**src/rtl/rr_arbiter4.sv**
```systemverilog
// Four-way round-robin arbiter with a bounded hold time. The winner is kept as a
// registered index plus valid flag and expanded to a one-hot grant by decoder2x4.

module decoder2x4 (
  input  logic [1:0] in,
  input  logic       en,
  output logic [3:0] dout
);

  always_comb begin
    dout = 4'b0000;
    if (en) begin
      dout = 4'b0001 << in;
    end
  end

endmodule

module rr_arbiter4 #(
  parameter int unsigned MAX_HOLD = 8,
  parameter int unsigned CNT_W    = 4
) (
  input  logic       clk,
  input  logic       nrst,
  input  logic [3:0] req,
  output logic [3:0] gnt,
  output logic [1:0] gnt_idx,
  output logic       gnt_valid,
  output logic       timeout
);

  localparam logic [CNT_W-1:0] HoldLast = CNT_W'(MAX_HOLD - 1);

  typedef enum logic {StIdle, StGrant} state_t;

  state_t           state_q;
  logic [1:0]       ptr_q;
  logic [CNT_W-1:0] hold_cnt_q;
  logic [1:0]       win_idx;
  logic [1:0]       cand;

  // Scan from the lowest priority upward so the last hit is the first in rotation.
  always_comb begin
    win_idx = ptr_q;
    cand    = ptr_q;
    for (int k = 3; k >= 0; k--) begin
      cand = ptr_q + 2'(k);
      if (req[cand]) begin
        win_idx = cand;
      end
    end
  end

  always_ff @(posedge clk or negedge nrst) begin
    if (!nrst) begin
      state_q    <= StIdle;
      ptr_q      <= 2'd0;
      hold_cnt_q <= '0;
      gnt_idx    <= 2'd0;
      gnt_valid  <= 1'b0;
      timeout    <= 1'b0;
    end else begin
      timeout <= 1'b0;
      case (state_q)
        StIdle: begin
          if (|req) begin
            gnt_idx    <= win_idx;
            gnt_valid  <= 1'b1;
            hold_cnt_q <= '0;
            state_q    <= StGrant;
          end
        end
        StGrant: begin
          if (!req[gnt_idx] || (hold_cnt_q == HoldLast)) begin
            gnt_valid  <= 1'b0;
            ptr_q      <= gnt_idx + 2'd1;
            hold_cnt_q <= '0;
            state_q    <= StIdle;
            // Release takes precedence over expiry: no pulse if the request dropped.
            timeout    <= req[gnt_idx];
          end else begin
            hold_cnt_q <= hold_cnt_q + 1'b1;
          end
        end
        default: state_q <= StIdle;
      endcase
    end
  end

  decoder2x4 u_dec (
    .in   (gnt_idx),
    .en   (gnt_valid),
    .dout (gnt)
  );

endmodule

```
**config.mk**
```make
export PLATFORM = asap7
export DESIGN_NAME = rr_arbiter4
export DESIGN_NICKNAME = d
export VERILOG_FILES = /design/src/rtl/rr_arbiter4.sv
export SDC_FILE = /design/constraint.sdc
export NUM_CORES = 1
export LEC_CHECK = 0
export ABC_AREA = 1
export BUFFER_PORTS_ARGS = -buffer_cell BUFx4_ASAP7_75t_R
export CAP_MARGIN = 20
export CORE_MARGIN = 3
export CORE_UTILIZATION = 60
export CORNER = BC
export CTS_CLUSTER_SIZE = 28
export DETAILED_ROUTE_END_ITERATION = 16
export PLACE_DENSITY_LB_ADDON = 0.05
export SYNTH_ARGS = -nofsm -noshare
export SYNTH_HDL_FRONTEND = slang
export SYNTH_HIERARCHICAL = 1
export SYNTH_MINIMUM_KEEP_SIZE = 0
export SYNTH_SLANG_ARGS = --single-unit
```
**constraint.sdc**
```tcl
# times in ps, capacitances in fF
create_clock -name clk -period 375 [get_ports clk]
set_input_delay 56.25 -clock clk [delete_from_list [all_inputs] [get_ports clk]]
set_output_delay 56.25 -clock clk [all_outputs]
set_load 3 [all_outputs]
```
### Word-level counts from Yosys, hierarchy flattened

Index checks and enable logic that the tools add are counted.

* word-level logic and storage cells: 53
* input port bits: 6
* flip-flop bits (word level): 11

* shifts and indexed selects: 1
* $lt $le $gt $ge: 5
* add/subtract/negate cells: 5
* eq/ne operators: 3
* bitwise gates (word level): 1
* mux-type cells: 26
* reduce and logical (&&, ||, !) cells: 6

Operators with widths (number)
* $lt 2x3->1 const B: 5
* $mux 4: 3
* $mux 1: 11
* $bmux 1 s2: 5
* $mux 2: 4
* $pmux 4 s2: 1
* $reduce_and 2->1: 3
* $add 2x1->2 const B: 2
* $add 2x2->2 const B: 2
* $add 4x1->4 const B: 1
* $eq 4x3->1 const B: 1
* $pmux 1 s2: 2
* $reduce_or 4->1: 1
* $shl 1x2->4 const A: 1
* $ne 2x1->1 const B: 1
* $ne 2x2->1 const B: 1
* $logic_not 1->1: 1
* $logic_or 1x1->1: 1
* $not 1->1: 1

### Longest topological paths before layout

Gate-level depths: netlist of run 1.

* word-level depth: 7
* depth in mapped cells: 10
* mapped depth without buffers: 9

### Modules after synthesis

The synthesis of run 1 kept the hierarchy.

By module, submodules not included
* rr_arbiter4: cells an instance 94, seq. area each 4.170 sq um, instances 1, area an instance 11.824 sq um
* decoder2x4: cells an instance 8, seq. area each 0.000 sq um, instances 1, area an instance 0.685 sq um

### Worst setup path before layout of run 1

OpenSTA, ideal clock, no wires.

* path type: reg2reg
* start: reg gnt_idx[1]
* end: reg gnt_valid
* setup slack: 194.0 ps
* stages on the path, launching flop included: 7
* required time: 360.3 ps
* data arrival time: 166.2 ps
* buffers on the path: 0
* clock period less this slack: 181.0 ps
* path through: DFFASRHQNx1 INVx2 OA21x2 OA21x2 OAI22x1 NAND2x1 OA21x2

* word-level cells in the longest chain between the ends: 6

Ends and longest elaborated chain
* from (decl): line 27 `output logic [1:0] gnt_idx,`
* from (signal assigned): line 67 `gnt_idx <= win_idx;`
* $bmux 1 s2: line 74 `if (!req[gnt_idx] || (hold_cnt_q == HoldLast)) begin`
* $mux 1 (implied by the code): line 74
* $logic_not 1->1: line 74
* $logic_or 1x1->1: line 74
* $ne 2x1->1 (no line)
* $reduce_and 2->1 (no line)
* to (signal assigned): line 60 `gnt_valid <= 1'b0;`
* to (signal assigned): line 68 `gnt_valid <= 1'b1;`
* to (signal assigned): line 75 `gnt_valid <= 1'b0;`
* to (decl): line 28 `output logic gnt_valid,`

No other way between the ends. The select of a mux whose other input is x is not followed.
A chain may end at the register's enable or synchronous reset.

### Final worst setup path of run 1

* start: reg gnt_idx[1]
* end: out gnt[0]

* word-level cells in the longest chain between the ends: 2

Ends and longest elaborated chain
* $shl 1x2->4: line 13 `dout = 4'b0001 << in;`
* $mux 4: line 12 `if (en) begin`
* to (decl): line 26 `output logic [3:0] gnt,`

No other way between the ends.

==> results of run 1 <==
==> report_power, final <==
group	switching, W	internal [W]	leakage, nW
combinational	0.000158	0.000124	6.43
clock	0.0000137	0.0000141	0.174
sequential	0.0000286	0.0000682	1.23
==> cells in the mapped netlist (all sizes together) <==
library cell  instances
AO21                  1
OAI21                 8
BUF                   1
TIEHI                 1
OR3                   1
OAI22                 2
XNOR2                 2
XOR2                  1
INV                  17
OA21                 10
OR2                   2
AND2                  5
AND4                  1
NOR2                 21
NAND2                15
AOI21                 3
DFFASRHQN            11
==> worst paths after layout <==
path,from,to,slack [ps],depth (start not counted)
min in group clk,hold_cnt_q[3]$_DFFE_PN0P_,hold_cnt_q[3]$_DFFE_PN0P_,38,1
worst max-delay path,gnt_idx[1]$_DFFE_PN0P_,gnt[0],163,5
worst min-delay path,nrst,hold_cnt_q[2]$_DFFE_PN0P_,25,1
max in group asynchronous,nrst,hold_cnt_q[1]$_DFFE_PN0P_,337,1
worst max register to register,ptr_q[0]$_DFFE_PN0P_,gnt_idx[0]$_DFFE_PN0P_,175,8
worst min register to register,hold_cnt_q[3]$_DFFE_PN0P_,hold_cnt_q[3]$_DFFE_PN0P_,38,1
==> stage by stage <==
step                util [%]  total power, W  setup slack [ps]
floorplan                  -        0.000342               194
global placement        76.9        0.000378               179
detailed placement      76.9        0.000381               178
CTS                     78.3        0.000409               162
global route            78.3        0.000425               157
finish                  78.3        0.000407               163
==> cell families after synthesis <==
kind of cell | after synthesis
AND/OR/NAND/NOR | 45
AO/OA/AOI/OAI | 24
buffers and inverters | 18
flip-flops | 11
XOR/XNOR | 3
other | 1
==> worst max-delay path: cells and delay by family (launching register included) <==
family	cells	cell delay (ps)
buf+inv	3	49
flops	1	58
simple gates	2	18
==> layer usage <==
layer / global-route usage (%) / vias up / share of wire, % / wire (µm)
M6: 0 / 0 / 0 / 0
M1: - / 355 / - / -
M5: 1.24 / 0 / 6.4 / 14
M3: 4.84 / 46 / 47 / 102
M2: 5.37 / 443 / 37 / 81
M7: 0 / - / 0 / 0
M4: 1.37 / 12 / 9.6 / 21
==> registers in the layout (all words and copies together) (netlist names) <==
| signal | cells |
|---|---|
| timeout | 1 |
| hold_cnt_q | 4 |
| ptr_q | 2 |
| state_q | 1 |
| gnt_valid | 1 |
| gnt_idx | 2 |
==> final cells by class <==
type | count | area share, %
clock buffers | 4 | 1.90
inverters | 17 | 5.51
multi-input cells | 72 | 47.6
flip-flops and latches | 11 | 27.2
well taps | 32 | 6.08
tie cells | 11 | 3.13
repair buffers | 13 | 8.64
==> summary.txt, run 1 <==
Cells and area
  • ANT cells: 0
  • Area delta synth->final: 22.7%
  • Finished Cell Area: 15.4 µm²
  • Nets@finish: 135
  • Commonest non-fill, non-tap cells in the layout: 19 x NOR2x1, 14 x NAND2x1, 13 x BUFx4
  • Final cell count without fillers: 160
  • Register area: 4.17 µm²
  • # fillers: 100
  • Multi-input logic area: 7.30 µm²
  • Commonest non-fill, non-tap cell in the layout: NOR2x1
  • Share of cells above drive strength 1: 34.4%

Clocking
  • # H-tree levels: 1
  • Worst-Skew Late Latency: 29 ps
  • Clock transition at the registers of the reported paths: 14 ps
  • TritonCTS clock tree: done
  • Post-CTS Resized: 0
  • Count of hold-fix buffers inserted at cts: 0
  • Total CTS buffers: 3
  • Post-CTS setup buffers: 0
  • Longest Clk Path Bufs: 2
  • CTS sink count: 11
  • CTS root buf: BUFx2

Timing
  • Final Max Tran Viols: 0
  • Measured slew at the worst slew-check pin: 76.3 ps
  • TNS Setup: 0 ps
  • Final Skew: 1.71 ps
  • Hold Violations, Final: 0
  • Worst hold margin: 24.8 ps
  • Tcrit/Tclk final: 56.5%
  • Max Fclk: 4720 MHz
  • Fin crit period: 212 ps
  • RSZ-0062 raised after global routing: no
  • Final Setup Violations: 0
  • Relative slew slack: 76.2%

Critical path
  • Largest stage delay, worst path: 58 ps
  • Crit path launch type: flop
  • Crit. End Element: primary output
  • Arr. time, crit path: 156 ps
  • Critical Path RT: 319 ps
  • Crit path cell chain: INVx2 > INVx2 > NAND2x2 > NOR2x1 > BUFx4
  • Most frequent CP cell: INVx2
  • CP max stage cell: DFFASRHQNx1
  • Worst Setup Path Type: flop to primary output
  • CP max FO: 5

Drt
  • Detailed-route wire length: 218 µm
  • Vias/cell: 5.35
  • First DRT Iteration DRCs: 2
  • Avg WL per Cell: 1.36 µm
  • Antenna Nets Post-Route: 0
  • DR pass1 iterations: 2
  • Vias after detailed routing: 856
  • Remaining DRCs: 0

Synthesis
  • XOR/XNOR share of the synthesized area: 3.96%
  • Synth warn: 33
  • Post-synthesis compound-gate area fraction: 21.4%
  • Simple-Gate Fraction of Synth Area: 33.0%
  • Top-area cell type share of the netlist area: 33.3%
  • Largest family of logic cells by synthesized area: simple AND/OR/NAND/NOR gates
  • Area leader, netlist: DFFASRHQNx1
  • Synth Instances: 102
  • Register area share after synthesis: 33.3%
  • Netlist cell types: 21
  • Adder-cell share of the synthesized area: 0%
  • Flops & latches, synth: 11
  • Syn Std Cell Area: 12.5 µm²
  • Syn avg cell area: 0.123 µm²
  • Cells taking the most area after synthesis: DFFASRHQNx1 33%, NOR2x1 13%, NAND2x1 9.8%

GRT
  • Overflow after GRT: 0
  • GRT Total Usage: 2.62%
  • Vias in the first global route: 835
  • First-pass GRT wire length: 370 µm
  • Largest net degree at the start of global routing: 12

Outcome
  • Status: finished, final reports clean

Floorplan
  • Initial core utilization: 63.8%
  • I/O Pins: 14
  • Die height: 10.6 µm
  • Die width: 10.6 µm
  • Row count: 16
  • Die area: 112 µm²
  • Core Area: 19.6 µm²

Place
  • IO Port Bufs: 13
  • Post-DP HPWL: 195 µm
  • Dpl cells: 156
  • RePlAce Congestion: 0.472
  • DP Area: 15.1 µm²

Power and ir drop
  • Leakage: 7.83 nW
  • Peak VDD IR: 7900 µV
  • PwrDens: 26500 nW/µm²

Job
  • MaxCap Viol Count: 0

Worst hold path
  • Hold Crit Class: input port to asynchronous set/reset pin
Note: power is estimated with default switching activity, not from simulation.
==> run 2: changes to the inputs <==
--- a/config.mk
+++ b/config.mk
@@ -9,7 +9,7 @@
 export BUFFER_PORTS_ARGS = -buffer_cell BUFx4_ASAP7_75t_R
 export CAP_MARGIN = 20
 export CORE_MARGIN = 3
-export CORE_UTILIZATION = 60
+export CORE_UTILIZATION = 56
 export CORNER = BC
 export CTS_CLUSTER_SIZE = 28
 export DETAILED_ROUTE_END_ITERATION = 16
==> constraint.sdc (replaced) <==
# times in ps, capacitances in fF
create_clock -name clk -period 200 [get_ports clk]
set_input_delay 30 -clock clk [delete_from_list [all_inputs] [get_ports clk]]
set_output_delay 30 -clock clk [all_outputs]
set_load 3 [all_outputs]
==> run 2 against run 1 <==
Die area up 3.1%. Sequential share of layout area is 0.73 points lower. Count of clock-buffer cells in the layout unchanged. Flip-flop and latch count unchanged. Largest cell class unchanged.
==> summary.txt, run 2 (synthesis gave the netlist of run 1 again) <==
Outcome
  • Status: finished, final reports clean

Critical path
  • Crit path launch type: flop
  • Critical Path RT: 170 ps
  • Worst Setup Path Type: flop to primary output
  • CP max FO: 5
  • Crit. End Element: primary output
  • Arr. time, crit path: 160 ps

Power and ir drop
  • Design Power: 0.000788 W
  • Clock share of power: 6.7%
  • Leakage: 8.14 nW
  • Switching Power: 0.000382 W
  • Switch share: 48.5%
  • PwrDens: 49900 nW/µm²
  • Peak VDD IR: 16600 µV
  • Comb pwr share: 72.7%
  • Seq pwr share: 20.6%
  • Cell Int Power: 0.000405 W

Timing
  • Measured slew at the worst slew-check pin: 46.2 ps
  • Final Setup Violations: 0
  • Relative slew slack: 85.6%
  • Final Skew: 1.75 ps
  • TNS Setup: 0 ps
  • Final Max Tran Viols: 0
  • Fin crit period: 190 ps
  • Hold Violations, Final: 0
  • Max Fclk: 5260 MHz
  • Tcrit/Tclk final: 95.1%
  • RSZ-0062 raised after global routing: no

Drt
  • Vias/cell: 5.44
  • Remaining DRCs: 0
  • Detailed-route wire length: 218 µm
  • Avg WL per Cell: 1.32 µm
  • First DRT Iteration DRCs: 2
  • Antenna Nets Post-Route: 0
  • Vias after detailed routing: 897
  • DR pass1 iterations: 2

Job
  • MaxCap Viol Count: 0

Floorplan
  • Initial core utilization: 61.6%
  • Die width: 10.7 µm
  • I/O Pins: 14
  • Die area: 115 µm²
  • Core Area: 20.3 µm²
  • Die height: 10.7 µm
  • Row count: 16

Clocking
  • Worst-Skew Late Latency: 29 ps
  • # H-tree levels: 1
  • Post-CTS Resized: 0
  • CTS root buf: BUFx2
  • Longest Clk Path Bufs: 2
  • Clock transition at the registers of the reported paths: 14 ps
  • Count of hold-fix buffers inserted at cts: 1
  • TritonCTS clock tree: done
  • CTS sink count: 11
  • Total CTS buffers: 3
  • Post-CTS setup buffers: 0

GRT
  • Vias in the first global route: 828
  • Overflow after GRT: 0
  • First-pass GRT wire length: 362 µm
  • GRT Total Usage: 2.48%
  • Largest net degree at the start of global routing: 12

Cells and area
  • Commonest non-fill, non-tap cell in the layout: NOR2x1
  • Top reg by flops: hold_cnt_q
  • Area delta synth->final: 26.1%
  • Largest registers: hold_cnt_q: 4 flops, gnt_idx: 2 flops, ptr_q: 2 flops
  • Register area: 4.17 µm²
  • # fillers: 113
  • Share of cells above drive strength 1: 36.8%
  • Commonest non-fill, non-tap cells in the layout: 19 x NOR2x1, 14 x NAND2x1, 13 x BUFx4
  • Largest register FFs: 4
  • Fin util: 77.7%
  • Multi-input logic area: 7.30 µm²
  • Nets@finish: 140
  • ANT cells: 0

Place
  • Post-DP HPWL: 196 µm
  • RePlAce Congestion: 0.506
  • IO Port Bufs: 13

Worst hold path
  • Hold Crit Class: input port to asynchronous set/reset pin
[run 2: changes by cell type in the layout (fill, tap and decap cells not counted), sizes merged]
cell,before,now
BUF,17,22
[run 2: through the flow]
| stage | instance area (µm²) | hold slack (ps) | worst slack [ps] | cells |
|---|---|---|---|---|
| final | 15.8 | 10.3 | 9.71 | 165 |
| after global routing | 15.8 | 9.50 | 2.19 | 165 |
| after CTS | 15.8 | 10.5 | 9.26 | 165 |
| after detailed placement | 15.4 | 38.7 | 23.3 | 160 |
| after global placement | 15.4 | 37.7 | 25.1 | 160 |
| after floorplan | 12.9 | 13.1 | 19.0 | 112 |
[run 2: power groups by stage]
stage                     Clock [W]  Combinational, W  Sequential [W]
final                     0.0000526          0.000573        0.000162
after CTS                 0.0000528          0.000575        0.000162
after floorplan                   0          0.000475        0.000165
after global placement            0          0.000568        0.000163
after detailed placement          0          0.000573        0.000164
after global routing      0.0000563          0.000601        0.000164
[run 2: routing by layer]
metal  global-route usage (%)  routed length [µm]
M6                          0                   0
M4                       1.43                  18
M2                       5.56                  91
M7                          0                   0
M3                       4.32                  95
M5                      0.862                  12
[run 2: worst paths after layout]
path / cells past startpoint / endpoint / startpoint / slack, ps
max: 6 / gnt[1] / gnt_idx[1]$_DFFE_PN0P_ / 10
min: 2 / gnt_valid$_DFFE_PN0P_ / nrst / 10
max reg2reg: 10 / gnt_idx[0]$_DFFE_PN0P_ / ptr_q[0]$_DFFE_PN0P_ / 20
min reg2reg: 1 / hold_cnt_q[3]$_DFFE_PN0P_ / hold_cnt_q[3]$_DFFE_PN0P_ / 38
max in group asynchronous: 2 / hold_cnt_q[0]$_DFFE_PN0P_ / nrst / 177
min in group clk: 1 / hold_cnt_q[3]$_DFFE_PN0P_ / hold_cnt_q[3]$_DFFE_PN0P_ / 38
[run 2: final cells by class]
class / count / area share [%]
Tap cell: 32 / 5.91
Multi-Input combinational cell: 72 / 46.3
Sequential cell: 11 / 26.4
Tie cell: 11 / 3.05
Inverter: 17 / 5.36
Clock buffer: 4 / 1.85
Timing Repair Buffer: 18 / 11.1
[run 2: critical path, cell delays in order (launching register included)]
cell	delay, ps
DFFASRHQNx1	57
INVx2	11
BUFx3	17
INVx2	7
NAND2x2	9
NOR2x1	8
BUFx4	21
==> run 3: changes to the inputs <==
--- a/config.mk
+++ b/config.mk
@@ -14,6 +14,7 @@
 export CTS_CLUSTER_SIZE = 28
 export DETAILED_ROUTE_END_ITERATION = 16
 export PLACE_DENSITY_LB_ADDON = 0.05
+export SETUP_SLACK_MARGIN = 30.0
 export SYNTH_ARGS = -nofsm -noshare
 export SYNTH_HDL_FRONTEND = slang
 export SYNTH_HIERARCHICAL = 1
==> run 3 against run 2 <==
Design area up 7.7%. Sequential share of layout area is 1.9 points lower. Combinational power increased by 16%. Global-route usage increased by 0.24 points. Flip-flop and latch count did not move. Clock power increased by 2%. Count of clock-buffer cells in the layout is the same. Critical path type is now flop to flop. Worst hold slack worse by 0.33 ps. Clock skew grew 0.40 ps. Via count grew 7.0%.
==> summary.txt, run 3 (synthesis gave the netlist of run 1 again) <==
Critical path
  • FF-to-FF Start: ptr_q[0]$_DFFE_PN0P_
  • Crit path to: gnt_idx[0]$_DFFE_PN0P_
  • Crit path launch type: flop
  • Largest stage delay, worst path: 46 ps
  • Critical Path RT: 218 ps
  • Arr. time, crit path: 195 ps
  • CP max FO: 5
  • CP max stage cell: DFFASRHQNx1
  • Setup crit start: ptr_q[0]$_DFFE_PN0P_
  • Crit. End Element: flop
  • Worst R2R Setup Slack: 23 ps
  • Crit path cell chain: BUFx6f > AND2x2 > NOR2x2 > NOR2x1 > NOR2x1 > OAI21x1 > NAND2x1 > OAI21x1 > OAI21x1
  • Most frequent CP cell: OAI21x1
  • Worst reg2reg path endpoint: gnt_idx[0]$_DFFE_PN0P_
  • Reg2reg path depth: 9
  • Worst Setup Path Type: flop to flop

Clocking
  • Clock transition at the registers of the reported paths: 15 ps
  • Total CTS buffers: 3
  • Worst-Skew Late Latency: 30 ps
  • Longest Clk Path Bufs: 2
  • CTS sink count: 11
  • # H-tree levels: 1
  • CTS root buf: BUFx2
  • TritonCTS clock tree: done

Place
  • RePlAce Congestion: 0.463
  • Post-DP HPWL: 202 µm
  • IO Port Bufs: 13

Cells and area
  • Top reg by flops: hold_cnt_q
  • # fillers: 85
  • Area delta synth->final: 35.8%
  • Largest registers: hold_cnt_q: 4 flops, gnt_idx: 2 flops, ptr_q: 2 flops
  • Share of cells above drive strength 1: 44.4%
  • Commonest non-fill, non-tap cell in the layout: NOR2x1
  • ANT cells: 0
  • Commonest non-fill, non-tap cells in the layout: 19 x NOR2x1, 11 x INVx1, 11 x DFFASRHQNx1, 11 x TIEHIx1
  • Multi-input logic area: 7.54 µm²
  • Largest register FFs: 4
  • Fin util: 83.7%
  • Nets@finish: 149
  • Register area: 4.17 µm²

Drt
  • DR pass1 iterations: 2
  • Detailed-route wire length: 251 µm
  • First DRT Iteration DRCs: 2
  • Remaining DRCs: 0
  • Avg WL per Cell: 1.44 µm
  • Vias after detailed routing: 960
  • Antenna Nets Post-Route: 0
  • Vias/cell: 5.52

Timing
  • Relative slew slack: 87.1%
  • Final Setup Violations: 0
  • Tcrit/Tclk final: 88.3%
  • RSZ-0062 raised after global routing: yes
  • TNS Setup: 0 ps
  • Fin crit period: 177 ps
  • Max Fclk: 5660 MHz
  • Worst hold margin: 9.93 ps
  • Hold Violations, Final: 0
  • Final Skew: 2.15 ps
  • Final Max Tran Viols: 0
  • Measured slew at the worst slew-check pin: 41.2 ps

Floorplan
  • I/O Pins: 14
  • Initial core utilization: 61.6%
  • Core Area: 20.3 µm²
  • Row count: 16
  • Die area: 115 µm²
  • Die height: 10.7 µm
  • Die width: 10.7 µm

Power and ir drop
  • Leakage: 9.28 nW
  • Peak VDD IR: 17300 µV
  • PwrDens: 51500 nW/µm²

GRT
  • Largest net degree at the start of global routing: 12
  • Vias in the first global route: 870
  • Overflow after GRT: 0
  • First-pass GRT wire length: 394 µm
  • GRT Total Usage: 2.72%

Job
  • MaxCap Viol Count: 0

Worst hold path
  • Hold Crit Class: input port to asynchronous set/reset pin

Outcome
  • Status: finished, final reports clean
## run 3: cell count changes in the layout (fill, tap and decap cells not counted), sizes merged
cell | previous run | this run
BUF | 22 | 31
## run 3: worst min path at each step
stage	start	endpoint	slack [ps]	cells after the start
CTS	nrst	hold_cnt_q[1]$_DFFE_PN0P_	10	2
global placement	hold_cnt_q[3]$_DFFE_PN0P_	hold_cnt_q[3]$_DFFE_PN0P_	38	1
floorplan	nrst	gnt_idx[0]$_DFFE_PN0P_	13	0
finish	nrst	hold_cnt_q[1]$_DFFE_PN0P_	10	2
global route	nrst	timeout$_DFF_PN0_	10	2
detailed placement	hold_cnt_q[3]$_DFFE_PN0P_	hold_cnt_q[3]$_DFFE_PN0P_	39	1
## run 3: where the power goes
group	total [W]	internal (W)	leakage [nW]	switching (W)
logic	0.000662	0.000307	7.88	0.000355
clock network	0.0000535	0.0000265	0.174	0.0000270
registers	0.000159	0.000128	1.23	0.0000309
total	0.000874	0.000461	9.28	0.000413
## run 3: cell type report
| cell class | instances | share of cell area [%] |
|---|---|---|
| Clock buffer | 4 | 1.72 |
| Inverter | 17 | 5.24 |
| Multi-Input combinational cell | 72 | 44.4 |
| Sequential cell | 11 | 24.5 |
| Tap cell | 32 | 5.49 |
| Tie cell | 11 | 2.83 |
| Timing Repair Buffer | 27 | 15.8 |
## run 3: metal layers
layer,track usage (%),routed length [µm]
M7,0,0
M6,0,0
M3,5.34,125
M5,0.539,7
M2,5.99,98
M4,1.28,20
## run 3: worst max-delay path, delay by kind of cell, from the launching register on
kind,cells,cell delay (ps)
simple gates,5,66
flops,1,46
compound gates,3,31
buf+inv,1,19
## run 3: per-stage QoR
stage               total power [W]  instance area, µm²  worst slack, ps  instances
finish                     0.000874                17.0             23.3        174
CTS                        0.000845                16.5             24.9        171
floorplan                  0.000646                13.0             24.8        112
global placement           0.000735                15.5             25.3        160
global route               0.000907                17.0             17.7        174
detailed placement         0.000742                15.5             21.8        160
## run 3: timing repair
item	in CTS	in global routing
hold endpoints to repair	11	0
hold buffers	1	0
setup buffers	5	3
pin swaps	1	7
resized for setup	7	6
cloned	1	0
endpoints found under the setup margin	4	9
